==> src/rtl/parking_pkg.sv <==
// ============================================================================
//  Module   : parking_pkg
//  Brief    : Shared state, lane and status encodings for the parking gate arbiter.
//  Revision : 1.0  initial release
// ============================================================================
`default_nettype none

package parking_pkg;

    typedef enum logic [1:0] {
        ST_IDLE     = 2'd0,
        ST_OPEN_IN  = 2'd1,
        ST_OPEN_OUT = 2'd2,
        ST_CLOSING  = 2'd3
    } state_t;

    typedef enum logic {
        LANE_IN  = 1'b0,
        LANE_OUT = 1'b1
    } lane_t;

    localparam logic [3:0] C_STS_IDLE       = 4'b0000;
    localparam logic [3:0] C_STS_IDLE_FULL  = 4'b0111;
    localparam logic [3:0] C_STS_OPEN_IN    = 4'b0100;
    localparam logic [3:0] C_STS_OPEN_OUT   = 4'b0101;
    localparam logic [3:0] C_STS_CLOSE_TMO  = 4'b0011;
    localparam logic [3:0] C_STS_CLOSE_PASS = 4'b0001;

    function automatic int max_int(input int a, input int b);
        return (a > b) ? a : b;
    endfunction

endpackage

`default_nettype wire

==> src/rtl/parking_gate_arbiter_gate_timer.sv <==
// ============================================================================
//  Module   : gate_timer
//  Brief    : Loadable down-counter that saturates at zero; times open and close phases.
//  Revision : 1.0  initial release
// ============================================================================
`default_nettype none

module gate_timer #(
    parameter int WIDTH = 4
) (
    input  logic             clk,
    input  logic             rst,
    input  logic             load,
    input  logic [WIDTH-1:0] value,
    input  logic             en,
    output logic             zero
);

    logic [WIDTH-1:0] r_count;

    always_ff @(posedge clk or posedge rst) begin
        if (rst) begin
            r_count <= '0;
        end else if (load) begin
            r_count <= value;
        end else if (en && (r_count != '0)) begin
            r_count <= r_count - WIDTH'(1);
        end
    end

    assign zero = (r_count == '0);

endmodule

`default_nettype wire

==> src/rtl/parking_gate_arbiter.sv <==
// ============================================================================
//  Module   : parking_gate_arbiter
//  Brief    : Round-robin owner of a shared barrier gate with lot occupancy tracking.
//  Revision : 1.0  initial release
// ============================================================================
`default_nettype none

module parking_gate_arbiter
    import parking_pkg::*;
#(
    parameter int CAPACITY     = 8,
    parameter int CNT_W        = 4,
    parameter int OPEN_CYCLES  = 16,
    parameter int CLOSE_CYCLES = 4
) (
    input  logic             clk,
    input  logic             rst,
    input  logic             entry_req,
    input  logic             exit_req,
    input  logic             car_passed,
    output logic             entry_gnt,
    output logic             exit_gnt,
    output logic             gate_open,
    output logic [CNT_W-1:0] occupancy,
    output logic             full,
    output logic             empty,
    output logic             timeout_err,
    output logic [3:0]       status
);

    localparam int TMR_W = $clog2(max_int(OPEN_CYCLES, CLOSE_CYCLES));

    state_t             r_state, w_state_next;
    lane_t              r_last, w_last_next;
    logic [CNT_W-1:0]   r_occ, w_occ_next;
    logic               r_full, r_empty, r_timeout_err, r_timed_out;
    logic               w_elig_in, w_elig_out, w_inc, w_dec, w_timeout;
    logic               w_tmr_load, w_tmr_en, w_tmr_zero;
    logic [TMR_W-1:0]   w_tmr_value;

    gate_timer #(.WIDTH(TMR_W)) u_gate_timer (
        .clk   (clk),
        .rst   (rst),
        .load  (w_tmr_load),
        .value (w_tmr_value),
        .en    (w_tmr_en),
        .zero  (w_tmr_zero)
    );

    always_comb begin
        w_state_next = r_state;
        w_last_next  = r_last;
        w_elig_in    = entry_req & ~r_full;
        w_elig_out   = exit_req & ~r_empty;
        w_inc        = 1'b0;
        w_dec        = 1'b0;
        w_timeout    = 1'b0;
        w_tmr_load   = 1'b0;
        w_tmr_en     = 1'b0;
        w_tmr_value  = '0;
        case (r_state)
            ST_IDLE: begin
                // Both eligible: favour whichever lane was not served last
                if (w_elig_in && (!w_elig_out || (r_last == LANE_OUT))) begin
                    w_state_next = ST_OPEN_IN;
                    w_last_next  = LANE_IN;
                    w_tmr_load   = 1'b1;
                    w_tmr_value  = TMR_W'(OPEN_CYCLES - 1);
                end else if (w_elig_out) begin
                    w_state_next = ST_OPEN_OUT;
                    w_last_next  = LANE_OUT;
                    w_tmr_load   = 1'b1;
                    w_tmr_value  = TMR_W'(OPEN_CYCLES - 1);
                end
            end
            ST_OPEN_IN, ST_OPEN_OUT: begin
                w_tmr_en = 1'b1;
                if (car_passed) begin
                    w_inc        = (r_state == ST_OPEN_IN) & ~r_full;
                    w_dec        = (r_state == ST_OPEN_OUT) & ~r_empty;
                    w_state_next = ST_CLOSING;
                    w_tmr_load   = 1'b1;
                    w_tmr_value  = TMR_W'(CLOSE_CYCLES - 1);
                end else if (w_tmr_zero) begin
                    w_timeout    = 1'b1;
                    w_state_next = ST_CLOSING;
                    w_tmr_load   = 1'b1;
                    w_tmr_value  = TMR_W'(CLOSE_CYCLES - 1);
                end
            end
            ST_CLOSING: begin
                w_tmr_en = 1'b1;
                if (w_tmr_zero) begin
                    w_state_next = ST_IDLE;
                end
            end
            default: w_state_next = ST_IDLE;
        endcase
    end

    always_comb begin
        w_occ_next = r_occ;
        if (w_inc) begin
            w_occ_next = r_occ + CNT_W'(1);
        end else if (w_dec) begin
            w_occ_next = r_occ - CNT_W'(1);
        end
    end

    always_ff @(posedge clk or posedge rst) begin
        if (rst) begin
            r_state       <= ST_IDLE;
            r_last        <= LANE_OUT;
            r_occ         <= '0;
            r_full        <= 1'b0;
            r_empty       <= 1'b1;
            r_timeout_err <= 1'b0;
            r_timed_out   <= 1'b0;
        end else begin
            r_state       <= w_state_next;
            r_last        <= w_last_next;
            r_occ         <= w_occ_next;
            r_full        <= (w_occ_next == CNT_W'(CAPACITY));
            r_empty       <= (w_occ_next == '0);
            r_timeout_err <= w_timeout;
            if ((r_state != ST_CLOSING) && (w_state_next == ST_CLOSING)) begin
                r_timed_out <= w_timeout;
            end
        end
    end

    always_comb begin
        status = C_STS_IDLE;
        case (r_state)
            ST_IDLE:     status = r_full ? C_STS_IDLE_FULL : C_STS_IDLE;
            ST_OPEN_IN:  status = C_STS_OPEN_IN;
            ST_OPEN_OUT: status = C_STS_OPEN_OUT;
            ST_CLOSING:  status = r_timed_out ? C_STS_CLOSE_TMO : C_STS_CLOSE_PASS;
            default:     status = C_STS_IDLE;
        endcase
    end

    assign entry_gnt   = (r_state == ST_OPEN_IN);
    assign exit_gnt    = (r_state == ST_OPEN_OUT);
    assign gate_open   = entry_gnt | exit_gnt;
    assign occupancy   = r_occ;
    assign full        = r_full;
    assign empty       = r_empty;
    assign timeout_err = r_timeout_err;

endmodule

`default_nettype wire

==> config.mk <==
export PLATFORM = asap7
export DESIGN_NAME = parking_gate_arbiter
export DESIGN_NICKNAME = d
export VERILOG_FILES = /design/src/rtl/parking_pkg.sv /design/src/rtl/parking_gate_arbiter_gate_timer.sv /design/src/rtl/parking_gate_arbiter.sv
export SDC_FILE = /design/constraint.sdc
export NUM_CORES = 1
export LEC_CHECK = 0
export ABC_AREA = 1
export BUFFER_PORTS_ARGS = -buffer_cell BUFx3_ASAP7_75t_R
export CAP_MARGIN = 20
export CORE_MARGIN = 2
export CORE_UTILIZATION = 55
export CORNER = TC
export DETAILED_ROUTE_END_ITERATION = 12
export GPL_ROUTABILITY_DRIVEN = 0
export GPL_TIMING_DRIVEN = 0
export PLACE_DENSITY = 0.86
export REMOVE_ABC_BUFFERS = 1
export SETUP_SLACK_MARGIN = 10.0
export SYNTH_ARGS = -nofsm -noshare
export SYNTH_HDL_FRONTEND = slang
export SYNTH_SLANG_ARGS = --single-unit
==> constraint.sdc <==
# times in ps, capacitances in fF
create_clock -name clk -period 420 [get_ports clk]
set_input_delay 63 -clock clk [delete_from_list [all_inputs] [get_ports clk]]
set_output_delay 63 -clock clk [all_outputs]
set_load 2 [all_outputs]
==> asap7_excerpts/config.mk <==
# Some lines of asap7/config.mk
# A value set with ?= is a default, which the design's own settings replace.
export DONT_USE_CELLS          = *x1p*_ASAP7* *xp*_ASAP7*
export DONT_USE_CELLS          += SDF* ICG*
export IO_PLACER_H             ?= M4
export IO_PLACER_V             ?= M5
export PLACE_DENSITY ?= 0.60
export MIN_ROUTING_LAYER       ?= M2
export MIN_CLK_ROUTING_LAYER   ?= M4
export MAX_ROUTING_LAYER       ?= M7
==> asap7_excerpts/tech.lef <==
# Some lines of asap7/lef/asap7_tech_1x_201209.lef
LAYER M2
  TYPE ROUTING ;
  DIRECTION HORIZONTAL ;
  WIDTH 0.018 ;
  PITCH 0.045 0.036 ;
END M2
LAYER M3
  TYPE ROUTING ;
  DIRECTION VERTICAL ;
  PITCH 0.036 ;
  WIDTH 0.018 ;
END M3
LAYER M4
  TYPE ROUTING ;
  DIRECTION HORIZONTAL ;
  PITCH 0.048 ;
  WIDTH 0.024 ;
END M4
LAYER M5
  TYPE ROUTING ;
  DIRECTION VERTICAL ;
  PITCH 0.048 ;
  WIDTH 0.024 ;
END M5
LAYER M6
  TYPE ROUTING ;
  DIRECTION HORIZONTAL ;
  PITCH 0.064 ;
  WIDTH 0.032 ;
END M6
LAYER M7
  TYPE ROUTING ;
  DIRECTION VERTICAL ;
  PITCH 0.064 ;
  WIDTH 0.032 ;
  TYPE ROUTING ;
  DIRECTION VERTICAL ;
END M7
# Some lines of asap7/lef/asap7sc7p5t_28_R_1x_220121a.lef
SITE asap7sc7p5t
  CLASS CORE ;
  SIZE 0.054 BY 0.270 ;
END asap7sc7p5t
==> asap7_excerpts/setRC.tcl <==
# Some lines of asap7/setRC.tcl
# Resistance in kohm and capacitance in fF, per um of wire. Final timing uses extracted values instead.
set_layer_rc -layer M2 -resistance 4.62311E-02 -capacitance 1.84542E-01
set_layer_rc -layer M3 -resistance 3.63251E-02 -capacitance 1.53955E-01
set_layer_rc -layer M4 -resistance 2.03083E-02 -capacitance 1.89434E-01
set_layer_rc -layer M5 -resistance 1.93005E-02 -capacitance 1.71593E-01
set_layer_rc -layer M6 -resistance 1.18619E-02 -capacitance 1.76146E-01
set_layer_rc -layer M7 -resistance 1.25311E-02 -capacitance 1.47030E-01
set_wire_rc -signal -resistance 3.23151E-02 -capacitance 1.73323E-01
set_wire_rc -clock -resistance 5.13971E-02 -capacitance 1.44549E-01
==> asap7_excerpts/cells.lib <==
/* Parts of the Liberty data used for synthesis and timing (excerpt, values as in the source). It
   holds, for a selection of cell families, the type with the most instances after synthesis of run
   1. Some cells of the worst setup path after synthesis of run 1 are included. Some of that path's
   arcs have their delay table, in full. The other tables are samples, cut to their first index
   points. Units and nominal conditions, the same in each file, are given once. Other cells,
   attributes and tables are omitted. */
/* asap7/lib/NLDM/asap7sc7p5t_INVBUF_RVT_TT_nldm_220122.lib.gz */
library (asap7sc7p5t_INVBUF_RVT_TT_nldm_211120) {
  delay_model : table_lookup;
  capacitive_load_unit (1,ff);
  leakage_power_unit : "1pW";
  time_unit : "1ps";
  voltage_unit : "1V";
  input_threshold_pct_fall : 50;
  input_threshold_pct_rise : 50;
  nom_temperature : 25;
  nom_voltage : 0.7;
  output_threshold_pct_fall : 50;
  output_threshold_pct_rise : 50;
  slew_lower_threshold_pct_fall : 10;
  slew_lower_threshold_pct_rise : 10;
  slew_upper_threshold_pct_fall : 90;
  slew_upper_threshold_pct_rise : 90;
  operating_conditions (PVT_0P7V_25C) {
    process : 1;
    temperature : 25;
    voltage : 0.7;
  }
  lu_table_template (delay_template_7x7_x1) {
    variable_1 : input_net_transition;
    variable_2 : total_output_net_capacitance;
  }
  cell (INVx1_ASAP7_75t_R) {
    area : 0.04374;
    leakage_power () {
      value : 51.1588;
    }
    pin (Y) {
      direction : output;
      function : "!A";
    }
    pin (A) {
      direction : input;
      capacitance : 0.619928;
      rise_capacitance : 0.619928;
      fall_capacitance : 0.619647;
    }
  }
  cell (INVx4_ASAP7_75t_R) {
    area : 0.08748;
    pin (Y) {
      direction : output;
      function : "!A";
      timing () {
        related_pin : "A";
        timing_sense : negative_unate;
        timing_type : combinational;
        cell_rise (delay_template_7x7_x1) {
          index_1 ("5, 10, 20, 40, 80, 160, 320");
          index_2 ("2.88, 5.76, 11.52, 23.04, 46.08, 92.16, 184.32");
          values ( \
            "6.55403, 9.49216, 15.3197, 26.7619, 49.6712, 95.5237, 187.193", \
            "8.37148, 11.3026, 17.0486, 28.6026, 51.5135, 97.305, 188.964", \
            "11.1416, 14.9496, 20.9625, 32.5006, 55.386, 101.008, 192.745", \
            "14.9641, 20.2065, 28.0286, 40.0879, 62.8896, 108.81, 200.505", \
            "20.1329, 27.3178, 38.2356, 54.0581, 77.8081, 123.72, 214.89", \
            "27.1464, 37.1948, 52.3909, 74.2495, 105.985, 154.366, 245.071", \
            "36.9191, 50.6586, 71.3231, 102.13, 146.419, 210.227, 306.471" \
          );
        }
      }
    }
    pin (A) {
      direction : input;
      capacitance : 2.33645;
      rise_capacitance : 2.3361;
      fall_capacitance : 2.33645;
    }
  }
}
/* asap7/lib/NLDM/asap7sc7p5t_SEQ_RVT_TT_nldm_220123.lib */
library (asap7sc7p5t_SEQ_RVT_TT_nldm_220123) {
  power_lut_template (passive_power_template_7x1) {
    variable_1 : input_transition_time;
  }
  cell (DFFASRHQNx1_ASAP7_75t_R) {
    area : 0.37908;
    leakage_power () {
      value : 288.555;
    }
    pin (QN) {
      direction : output;
      function : "IQN";
    }
    pin (CLK) {
      direction : input;
      capacitance : 0.462899;
      rise_capacitance : 0.462899;
      fall_capacitance : 0.461096;
      internal_power () {
        when : "(!D * !RESETN * !SETN * !QN)";
        rise_power (passive_power_template_7x1) {
          index_1 ("5, 10");
          values ( \
            "0.267014, 0.264108" \
          );
        }
      }
    }
    pin (D) {
      direction : input;
      capacitance : 0.561679;
      rise_capacitance : 0.561679;
      fall_capacitance : 0.558755;
    }
    pin (RESETN) {
      direction : input;
      capacitance : 0.73979;
      rise_capacitance : 0.73979;
      fall_capacitance : 0.737324;
    }
    pin (SETN) {
      direction : input;
      capacitance : 1.07945;
      rise_capacitance : 1.07724;
      fall_capacitance : 1.07945;
    }
    ff (IQN,IQNN) {
      clear : "!SETN";
      clocked_on : "CLK";
      next_state : "!D";
      preset : "!RESETN";
    }
  }
}
/* asap7/lib/NLDM/asap7sc7p5t_SIMPLE_RVT_TT_nldm_211120.lib.gz */
library (asap7sc7p5t_SIMPLE_RVT_TT_nldm_211120) {
  lu_table_template (delay_template_7x7_x1) {
    variable_1 : input_net_transition;
    variable_2 : total_output_net_capacitance;
  }
  cell (NAND2x1_ASAP7_75t_R) {
    area : 0.08748;
    leakage_power () {
      value : 91.2355;
    }
    pin (Y) {
      direction : output;
      function : "(!A) + (!B)";
    }
    pin (A) {
      direction : input;
      capacitance : 0.990183;
      rise_capacitance : 0.990183;
      fall_capacitance : 0.953971;
    }
    pin (B) {
      direction : input;
      capacitance : 0.990331;
      rise_capacitance : 0.988843;
      fall_capacitance : 0.990331;
    }
  }
  cell (NAND2x2_ASAP7_75t_R) {
    area : 0.1458;
    pin (Y) {
      direction : output;
      function : "(!A) + (!B)";
      timing () {
        related_pin : "A";
        timing_sense : negative_unate;
        timing_type : combinational;
        cell_rise (delay_template_7x7_x1) {
          index_1 ("5, 10, 20, 40, 80, 160, 320");
          index_2 ("1.44, 2.88, 5.76, 11.52, 23.04, 46.08, 92.16");
          values ( \
            "10.308, 13.3441, 19.0595, 30.568, 53.4593, 99.1586, 190.513", \
            "12.0015, 14.9962, 20.89, 32.3737, 55.2773, 100.898, 192.259", \
            "15.6461, 18.69, 24.5359, 36.0475, 58.9927, 104.532, 195.885", \
            "21.1904, 25.2834, 32.0861, 43.7188, 66.3631, 112.205, 203.298", \
            "28.903, 34.6813, 43.8463, 58.3173, 81.7271, 126.992, 217.873", \
            "40.2223, 47.9293, 60.3941, 80.5302, 110.895, 157.637, 248.58", \
            "56.9282, 67.1518, 84.3181, 111.403, 153.341, 214.891, 310.729" \
          );
        }
      }
    }
    pin (A) {
      direction : input;
      capacitance : 1.92205;
      rise_capacitance : 1.92205;
      fall_capacitance : 1.84754;
    }
    pin (B) {
      direction : input;
      capacitance : 2.03952;
      rise_capacitance : 2.03814;
      fall_capacitance : 2.03952;
    }
  }
  cell (NOR2x1_ASAP7_75t_R) {
    area : 0.08748;
    leakage_power () {
      value : 82.0628;
    }
    pin (Y) {
      direction : output;
      function : "(!A * !B)";
    }
    pin (A) {
      direction : input;
      capacitance : 1.00136;
      rise_capacitance : 0.963743;
      fall_capacitance : 1.00136;
    }
    pin (B) {
      direction : input;
      capacitance : 1.01718;
      rise_capacitance : 1.01718;
      fall_capacitance : 1.01471;
    }
  }
}
**After elaboration in Yosys (flattened, before gate mapping)**

Cells that the tools add are included.

- Bits in registers: 15
- Output and inout bits: 14
- Memory bits (writable): 0
- Latch bits: 0
- Bits of input ports: 5
- Memories kept: 0
- Bits in read-only memories: 0

- Shifts and indexed selects: 0
- Multiplexer cells: 32
- Reduce and logical (&&, ||, !) cells: 14
- Div/mod/pow operators: 0
- $lt $le $gt $ge: 0
- Multiply operators: 0
- Bitwise operators: 7
- $add $sub $neg: 3
- Eq/ne operators: 6

Operators with widths:

| kind | count |
|---|---|
| two-way mux 4 bit | 6 |
| two-way mux 2 bit | 8 |
| one-hot mux 4 bit (4 select lines) | 1 |
| two-way mux 1 bit | 13 |
| logical NOT 4 bit | 2 |
| one-hot mux 4 bit (2 select lines) | 1 |
| subtractor 4 x 1 -> 4 bit (second input constant) | 2 |
| equality test 2 bit (second input constant) | 3 |
| one-hot mux 2 bit (3 select lines) | 1 |
| adder 4 x 1 -> 4 bit (second input constant) | 1 |
| AND 1 bit | 4 |
| equality test 4 bit (second input constant) | 1 |
| nonzero test 2 bit | 2 |
| nonzero test 4 bit | 1 |
| logical AND 1 bit | 3 |
| two-way mux 3 bit | 1 |
| OR reduction 3 bit | 1 |
| equality test 2 x 1 -> 1 bit (second input constant) | 1 |
| logical NOT 2 bit | 1 |
| != test 2 bit (second input constant) | 1 |
| NOT 1 bit | 2 |
| one-hot mux 1 bit (2 select lines) | 1 |
| AND reduction 2 bit | 1 |
| OR reduction 2 bit | 1 |
| other kinds (3) | 3 |

**Logic depth before layout (Yosys ltp)**

Gate-level depths: netlist of run 1.

- Depth after elaboration: 9
- Depth in mapped cells: 8
- Gate-level depth less buffers: 8

**Cells and area by module**

A second synthesis of run 1 with hierarchy kept.

- Cell total of the unflattened synthesis: 140
- Area, all modules: 18.050 sq um

By module, submodules not included:

| module | area an instance (sq um) | seq. area each (sq um) | times used | cells each |
|---|---|---|---|---|
| parking_gate_arbiter | 13.078 | 4.170 | 1 | 100 |
| gate_timer | 4.972 | 1.516 | 1 | 40 |

**Worst setup path after synthesis of run 1**

No wires, ideal clock.

- Path kind: reg-to-reg
- From: register r_state[1]
- To: register r_empty (netlist: empty)
- Library setup time: 22.6 ps
- Path slack: 166.7 ps
- Required time: 397.4 ps
- Arrival: 230.7 ps
- Cell stages (with the launch flop): 8
- Cell sequence: DFFASRHQNx1 INVx4 NOR2x2 NAND2x2 NAND2x1 XOR2x2 NAND2x2 NOR3x2

- Elaborated cells between the ends (all ways): 12
- Those cells by class: eq/ne: 2; mux: 6; bitwise: 2; reduce/logical: 2

RTL lines:

| what | line | RTL |
|---|---|---|
| start: declaration | parking_gate_arbiter.sv:33 | `state_t r_state, w_state_next;` |
| start signal: assignment | parking_gate_arbiter.sv:120 | `r_state <= w_state_next;` |
| equality test 2 x 1 -> 1 bit * | - |  |
| via entry_gnt | parking_gate_arbiter.sv:21 | `output logic entry_gnt,` |
| OR reduction 2 bit or AND 1 bit (tied branches) | parking_gate_arbiter.sv:61, parking_gate_arbiter.sv:79 |  |
| two-way mux 1 bit, on equally long branches | parking_gate_arbiter.sv:61, parking_gate_arbiter.sv:78 |  |
| two-way mux 4 bit or two-way mux 1 bit (tied branches) | parking_gate_arbiter.sv:105, parking_gate_arbiter.sv:61 |  |
| two-way mux 4 bit * | parking_gate_arbiter.sv:103 | `if (w_inc) begin` |
| logical NOT 4 bit * | parking_gate_arbiter.sv:124 | `r_empty <= (w_occ_next == '0);` |
| end signal: assignment | parking_gate_arbiter.sv:124 |  |
| end: declaration | parking_gate_arbiter.sv:36 | `logic r_full, r_empty, r_timeout_err, r_timed_out;` |

The timed path passes the listed nets; every way through them passes the cells marked *.
A chain may end at the register's enable or synchronous reset.

**Final worst setup path of run 1**

- From: register r_state[0]
- To: output status[2]

- Cells in the longest elaborated chain, start to end: 2
- Elaborated cells between the ends (all ways): 5
- Those cells by class: eq/ne: 3; mux: 1; reduce/logical: 1

Ends and longest elaborated chain:

| what | line | RTL |
|---|---|---|
| equality test 2 bit (tied with other cells) | parking_gate_arbiter.sv:134 | `case (r_state)` |
| one-hot mux 4 bit (4 select lines) * | parking_gate_arbiter.sv:134 |  |
| end: declaration | parking_gate_arbiter.sv:28 | `output logic [3:0] status` |

Mark *: on every way between the ends. The rest lies on a longest branch, timed or not. The select of a mux whose other input is x is not followed.

**The excerpt's cells in the synthesized netlist of run 1**

Cells by type:

| library cell | count | area of all instances (sq um) |
|---|---|---|
| INVx1 | 21 | 0.919 |
| DFFASRHQNx1 | 15 | 5.686 |
| NAND2x1 | 12 | 1.050 |
| NOR2x1 | 11 | 0.962 |
| NAND2x2 | 6 | 0.875 |
| INVx4 | 2 | 0.175 |
| types not in the excerpt (22) | 56 | 6.517 |
| all cells | 123 | 16.184 |

**Worst setup path after synthesis of run 1, arc by arc**

No wires, ideal clock.

- Path kind: reg-to-reg
- Clock arrival at the launching flip-flop: 0.0 ps

Arcs:

| library cell | arc | edge in and out | input slew (ps) | fanout | load capacitance (fF) | arc delay (ps) | arrival at the output (ps) |
|---|---|---|---|---|---|---|---|
| DFFASRHQNx1 | CLK->QN | rise->fall | 0.0 | 4 | 6.21 | 80.6 | 80.6 |
| INVx4 | A->Y | fall->rise | 59.2 | 5 | 4.64 | 21.2 | 101.8 |
| NOR2x2 | B->Y | rise->fall | 24.5 | 3 | 5.89 | 21.7 | 123.5 |
| NAND2x2 | A->Y | fall->rise | 38.7 | 4 | 4.06 | 27.6 | 151.1 |
| NAND2x1 | B->Y | rise->fall | 30.6 | 1 | 0.92 | 12.6 | 163.7 |
| XOR2x2 | A->Y | fall->rise | 14.5 | 2 | 2.54 | 38.2 | 201.8 |
| NAND2x2 | A->Y | rise->fall | 17.7 | 2 | 4.53 | 15.1 | 216.9 |
| NOR3x2 | B->Y | fall->rise | 22.3 | 1 | 0.56 | 13.8 | 230.7 |

- Arrival: 230.7 ps
- Required time: 397.4 ps
- Path slack: 166.7 ps

==> results.md, run 1 <==
- Via density: approximately 5.3
- Placed cells: 190
- Status: finished clean
- Final Skew: 3.59 ps
- Maximum vdd ir drop: 6.66 mV
- Nets: 162
- Placed Area: roughly 19 sq um
- Post-layout instance area: 19.6 sq um
- Final Hold Vio Count: 0
- Max Buffers Root-to-Sink: 2
- TritonCTS clock tree: done
- Sequential fraction of the synthesis area: 0.351
- TritonCTS buffer count: 3
- Fraction of layout cells with a size suffix above 1: 0.346
- Syn Inst Count: 123
- WL M2: 102 um
- Initial drt markers: 5
- Routed WL per cell: approximately 1.3 um
- Most frequent cell on the critical path: NOR2x2
- Die width: 9.42 um
- Post-synthesis async set-or-reset flop share: 1.00
- Slew of the pin with the lowest slew margin: 127 ps
- Antenna viol nets, final: 0
- CP Launch Type: flip-flop
- GR Overflow Total: 0
- FF/Latch Area: 5.69 sq um
- Core footprint: about 27 sq um
- Hold Crit Class: input port to asynchronous set/reset pin
- CP Capture Type: output pin
- M4 wire len: 24 um
- Syn avg cell area: around 0.13 sq um
- Main flop type after synthesis: DFFASRHQNx1
- Die ar.: 88.8 sq um
- Yosys top cell area share: 0.351
- RSZ-0062 raised after global routing: no
- Largest net degree at the start of global routing: 16
- Peak Freq: between 3000 and 4000 MHz
- Port Buf Inserts: 17
- Number of max-cap violations: 0
- Fin crit period: between 300 and 400 ps
- Clock root buffer: BUFx2
- Synth top area cells: DFFASRHQNx1 (35%), NAND2x1 (6.5%), OAI21x1 (6.5%), NOR2x1 (5.9%), INVx1 (5.7%)
- Period utilization: 0.747
- Crit path arrival time: 251 ps
- Worst path cell trace: INVx4 > NOR2x2 > NOR2x2 > INVx3 > AO21x1 > BUFx3
- Clock latency on the worst-skew pair: 43 ps
- Synth top cells by count: INVx1 (21), DFFASRHQNx1 (15), NAND2x1 (12), NOR2x1 (11), OAI21x1 (9)
- Row cnt: 19
- Total track usage: 0.0368
- DPL Wire Length: approximately 220 um
- Max_slew headroom: 0.602
- Drt first pass iters: 2
- N_diodes: 0
- Area grow syn2layout: 21.1%
- Area of the multi-input gates: 8.97 sq um
- Post-CTS Setup Inserts: 0
- Clock-pin slew on the worst setup and hold paths: about 27 ps
- Number of setup violations in the final report: 0
- Post-CTS Resized: 0
- Netlist Area Pre-Place: 16.2 sq um
- # IOs: 19
- Register bit count reported by yosys: 15
- Data required, critical path: 357 ps
- Max-slew violation count: 0
- Clk sink count: 15
- Critical path class: flip-flop to output pin
- Starting Density: 0.590
- CP max stage delay: 93 ps
- Vias in the first global route: 1,035
- Power density over cell area: 16,900 mW/mm^2
- H-tree Lvls: 1
- Vias: roughly 1,000
- Synth unique cells: 28
- Dominant cell type by area after synthesis: DFFASRHQNx1
- Die H: roughly 9.4 um
- Final wirelength: 248 um
- Leak Pwr: approximately 0.014 uW
- Non-filler cells in the finished layout: roughly 190
- Top-count cell post-synth: INVx1
- CP max FO: 5
- Filler cells: 158
- Slowest-stage cell, CP: DFFASRHQNx1
- First-pass GRT wire length: between 400 and 500 um
- # DRC: 0
- Yosys warnings: 1
- Setup TNS: 0 ps
- Post-CTS Hold Buffers: 0
- M3 wire length: approximately 120 um
-- logic make-up (layout without fill, tap and decap cells) --
family                 count (synthesis)  in the layout  synth area share
buffers and inverters                 27             46            0.0892
other                                  2             16           0.00541
flip-flops                            15             15             0.351
AND/OR/NAND/NOR                       53             53             0.367
XOR/XNOR                               4              4            0.0396
AO/OA/AOI/OAI                         22             22             0.148
-- layer usage --
metal  part of all wire  GRT usage  up-vias
M1                    -          -      421
M2                 0.41     0.0839      551
M3                 0.48     0.0700       40
M4                0.097     0.0165       10
M5               0.0081    0.00837        0
M6                    0          0        0
M7                    0          0        -
-- stage by stage --
stage	hold WS (ps)	worst slack [ps]	util	power, uW
final	43.0	106	0.715	332
after global routing	45.7	96.3	0.715	346
after CTS	43.8	105	0.715	335
after detailed placement	56.9	157	0.699	305
after global placement	56.3	160	0.699	300
after floorplan	54.8	167	-	265
-- layout by cell type, fill, tap and decap left out, types with 2 or more instances in the layout --
| master | Yosys | layout |
|---|---|---|
| BUFx3 | 0 | 17 |
| AOI21x1 | 6 | 6 |
| OAI21x1 | 9 | 9 |
| XOR2x2 | 4 | 4 |
| AND2x2 | 7 | 7 |
| DFFASRHQNx1 | 15 | 15 |
| NAND2x2 | 6 | 6 |
| INVx4 | 2 | 2 |
| NOR2x2 | 4 | 4 |
| AO21x1 | 5 | 5 |
| AND2x4 | 3 | 3 |
| NOR2x1 | 11 | 11 |
| INVx1 | 21 | 21 |
| NAND2x1 | 12 | 12 |
| AND3x1 | 2 | 2 |
| BUFx2 | 1 | 3 |
| NAND3x1 | 3 | 3 |
| TIEHIx1 | 1 | 15 |
-- layout make-up --
| class | instances | share of cell area |
|---|---|---|
| sequential | 15 | 0.290 |
| tap | 38 | 0.0565 |
| multi-input combinational | 79 | 0.458 |
| timing repair buffer | 17 | 0.0759 |
| clock buffer | 4 | 0.0216 |
| tie | 16 | 0.0357 |
| inverter | 25 | 0.0625 |
-- flip-flops by register name, summed over array words and instances (netlist names) --
| signal | count |
|---|---|
| occupancy | 4 |
| timeout_err | 1 |
| r_state | 2 |
| r_timed_out | 1 |
| r_last | 1 |
| empty | 1 |
| u_gate_timer.r_count | 4 |
| full | 1 |
-- final timing paths --
check	start	endpoint	slack, ps	depth (start not counted)
min	rst	occupancy[3]	43	2
max	r_state[0]	status[2]	106	6
max in group asynchronous	rst	empty	318	2
min reg2reg	u_gate_timer.r_count[2]	u_gate_timer.r_count[2]	56	1
min in group clk	car_passed	timeout_err	47	3
max reg2reg	r_state[1]	empty	158	7
-- where the power goes --
group | total, uW | switching (uW) | leakage [uW] | internal (uW)
Sequential | 88.5 | 21.7 | 0.00256 | 66.8
Combinational | 213 | 121 | 0.0107 | 92.4
Clock | 30.5 | 13.2 | 0.000512 | 17.3
Total | 332 | 155 | 0.0138 | 176
-- worst max-delay path: cells and delay by family, from the launching register on --
| kind | cells | cell delay (ps) |
|---|---|---|
| compound gates | 1 | 22 |
| buf+inv | 3 | 52 |
| flops | 1 | 93 |
| simple gates | 2 | 40 |
(Power assumes the default switching activity.)
==> run 2: changes to the inputs <==
==> constraint.sdc (replaced) <==
# times in ps, capacitances in fF
create_clock -name clk -period 300 [get_ports clk]
set_input_delay 45 -clock clk [delete_from_list [all_inputs] [get_ports clk]]
set_output_delay 45 -clock clk [all_outputs]
set_load 2 [all_outputs]
==> results.md, run 2 (synthesized netlist as in run 1, its figures left out) <==
- Post-CTS Hold Buffers: 0
- Number of max-cap violations: 0
- Max-slew violation count: 0
- Core footprint: between 20 and 30 sq um
- Slowest-stage cell, CP: DFFASRHQNx1
- WP buf/inv: 4
- Fraction of layout cells with a size suffix above 1: 0.358
- RSZ-0062 raised after global routing: no
- Area of the multi-input gates: 8.97 sq um
- Worst Setup SP: r_state[1]
- Starting Density: 0.590
- M3 wire length: 122 um
- # IOs: 19
- Port Buf Inserts: 17
- N_diodes: 0
- Clock root buffer: BUFx2
- Maximum vdd ir drop: 10.4 mV
- Most frequent cell on the critical path: NOR2x2
- Reg2Reg Depth: 9
- Final wirelength: between 200 and 300 um
- Max Buffers Root-to-Sink: 2
- Fin crit period: 275 ps
- Crit path max-delay family: buffers and inverters
- Worst setup endpoint: status[2]
- Leak Pwr: 0.0143 uW
- Final Skew: roughly 3.5 ps
- TritonCTS clock tree: done
- Peak Freq: 3630 MHz
- First-pass GRT wire length: 449 um
- Area grow syn2layout: 23.1%
- Hold Crit Class: input port to asynchronous set/reset pin
- Worst reg2reg path startpoint: r_state[0]
- Worst path cell trace: BUFx6f > INVx4 > NOR2x2 > NOR2x2 > INVx3 > AO21x1 > BUFx3
- H-tree Lvls: 1
- Status: finished clean
- Non-filler cells in the finished layout: slightly below 200
- Critical path class: flip-flop to output pin
- Placed cells: 190
- Period utilization: 0.918
- # DRC: 0
- TritonCTS buffer count: 3
- Post-CTS Resized: 0
- Clk sink count: 15
- Setup TNS: 0 ps
- Final Hold Vio Count: 0
- DPL Wire Length: 223 um
- Vias in the first global route: approximately 1,100
- M4 wire len: 24 um
- Drt first pass iters: 2
- CP max FO: 5
- CP Capture Type: output pin
- Total track usage: 0.0374
- CP max stage delay: 64 ps
- Vias: 1,043
- Antenna viol nets, final: 0
- Number of setup violations in the final report: 0
- WL M2: between 100 and 150 um
- Most frequent cells in the layout: INVx1 (21), BUFx3 (19), DFFASRHQNx1 (15), TIEHIx1 (15), NAND2x1 (12)
- Commonest non-fill, non-tap cell in the layout: INVx1
- Reg2reg setup slack: slightly below 50 ps
- Crit path arrival time: 230 ps
- Nets: between 150 and 200
- Final core utilization: 0.726
- Die width: around 9.4 um
- Routed WL per cell: between 1 and 1.5 um
- Data required, critical path: 255 ps
- Reg-to-reg endpoint: u_gate_timer.r_count[2]
- Filler cells: 153
- Via density: 5.29
- Clock-pin slew on the worst setup and hold paths: 27 ps
- Power density over cell area: 23,800 mW/mm^2
- CP Depth: 7
- GR Overflow Total: 0
- Largest net degree at the start of global routing: 16
- Initial drt markers: 4
- Row cnt: 19
- CP Launch Type: flip-flop
- Slew of the pin with the lowest slew margin: ~130 ps
- Die ar.: 88.8 sq um
- FF/Latch Area: roughly 5.7 sq um
- Max_slew headroom: 0.601
- Die H: 9.42 um
- Clock latency on the worst-skew pair: 43 ps
## run 2: timing repair
action	CTS	global route
setup endpoints to repair	1	0
setup buffers	3	0
endpoints found under the hold margin	0	0
## run 2: worst register-to-register path, stage by stage, from the launching register on
cell and delay [ps]:
DFFASRHQNx1 59, BUFx3 28, BUFx3 22, AND2x4 24, INVx2 12, NOR2x1 12, AOI21x1 31, INVx1 25
AOI21x1 20, OAI21x1 13
## run 2: how the worst min path moves through the flow
| stage | startpoint | endpoint | slack (ps) | depth (start not counted) |
|---|---|---|---|---|
| after global routing | rst | occupancy[3] | 28 | 2 |
| after global placement | u_gate_timer.r_count[2] | u_gate_timer.r_count[2] | 56 | 1 |
| after detailed placement | u_gate_timer.r_count[2] | u_gate_timer.r_count[2] | 57 | 1 |
| after CTS | rst | occupancy[3] | 26 | 2 |
| after floorplan | u_gate_timer.r_count[2] | u_gate_timer.r_count[2] | 55 | 1 |
| final | rst | occupancy[3] | 25 | 2 |
## run 2: where the power goes
group	internal [uW]	total (uW)	switching, uW
logic	136	314	178
registers	93.5	117	23.2
clock network	24.2	42.7	18.5
total	254	473	219
## run 2: layout make-up
class | instances | share of cell area
multi-input combinational | 79 | 0.450
sequential | 15 | 0.286
timing repair buffer | 20 | 0.0908
inverter | 25 | 0.0615
tap | 38 | 0.0556
tie | 16 | 0.0351
clock buffer | 4 | 0.0212
## run 2: layer usage
| layer | share of wire | GRT usage | vias up |
|---|---|---|---|
| M7 | 0 | 0 | - |
| M6 | 0 | 0 | 0 |
| M5 | 0.0079 | 0.00837 | 0 |
| M4 | 0.095 | 0.0165 | 10 |
| M3 | 0.48 | 0.0727 | 45 |
| M2 | 0.40 | 0.0835 | 561 |
| M1 | - | - | 427 |
## run 2: per-stage QoR
step           total power, uW  instance area (sq um)  hold slack [ps]  worst slack (ps)
2_1_floorplan              371                   16.6             54.8              46.7
3_3_place_gp               421                   19.2             56.3              42.0
3_5_place_dp               427                   19.2             56.9              37.7
4_1_cts                    477                   19.9             25.8              24.8
5_1_grt                    493                   19.9             27.7              14.3
6_report                   473                   19.9             25.1              24.5
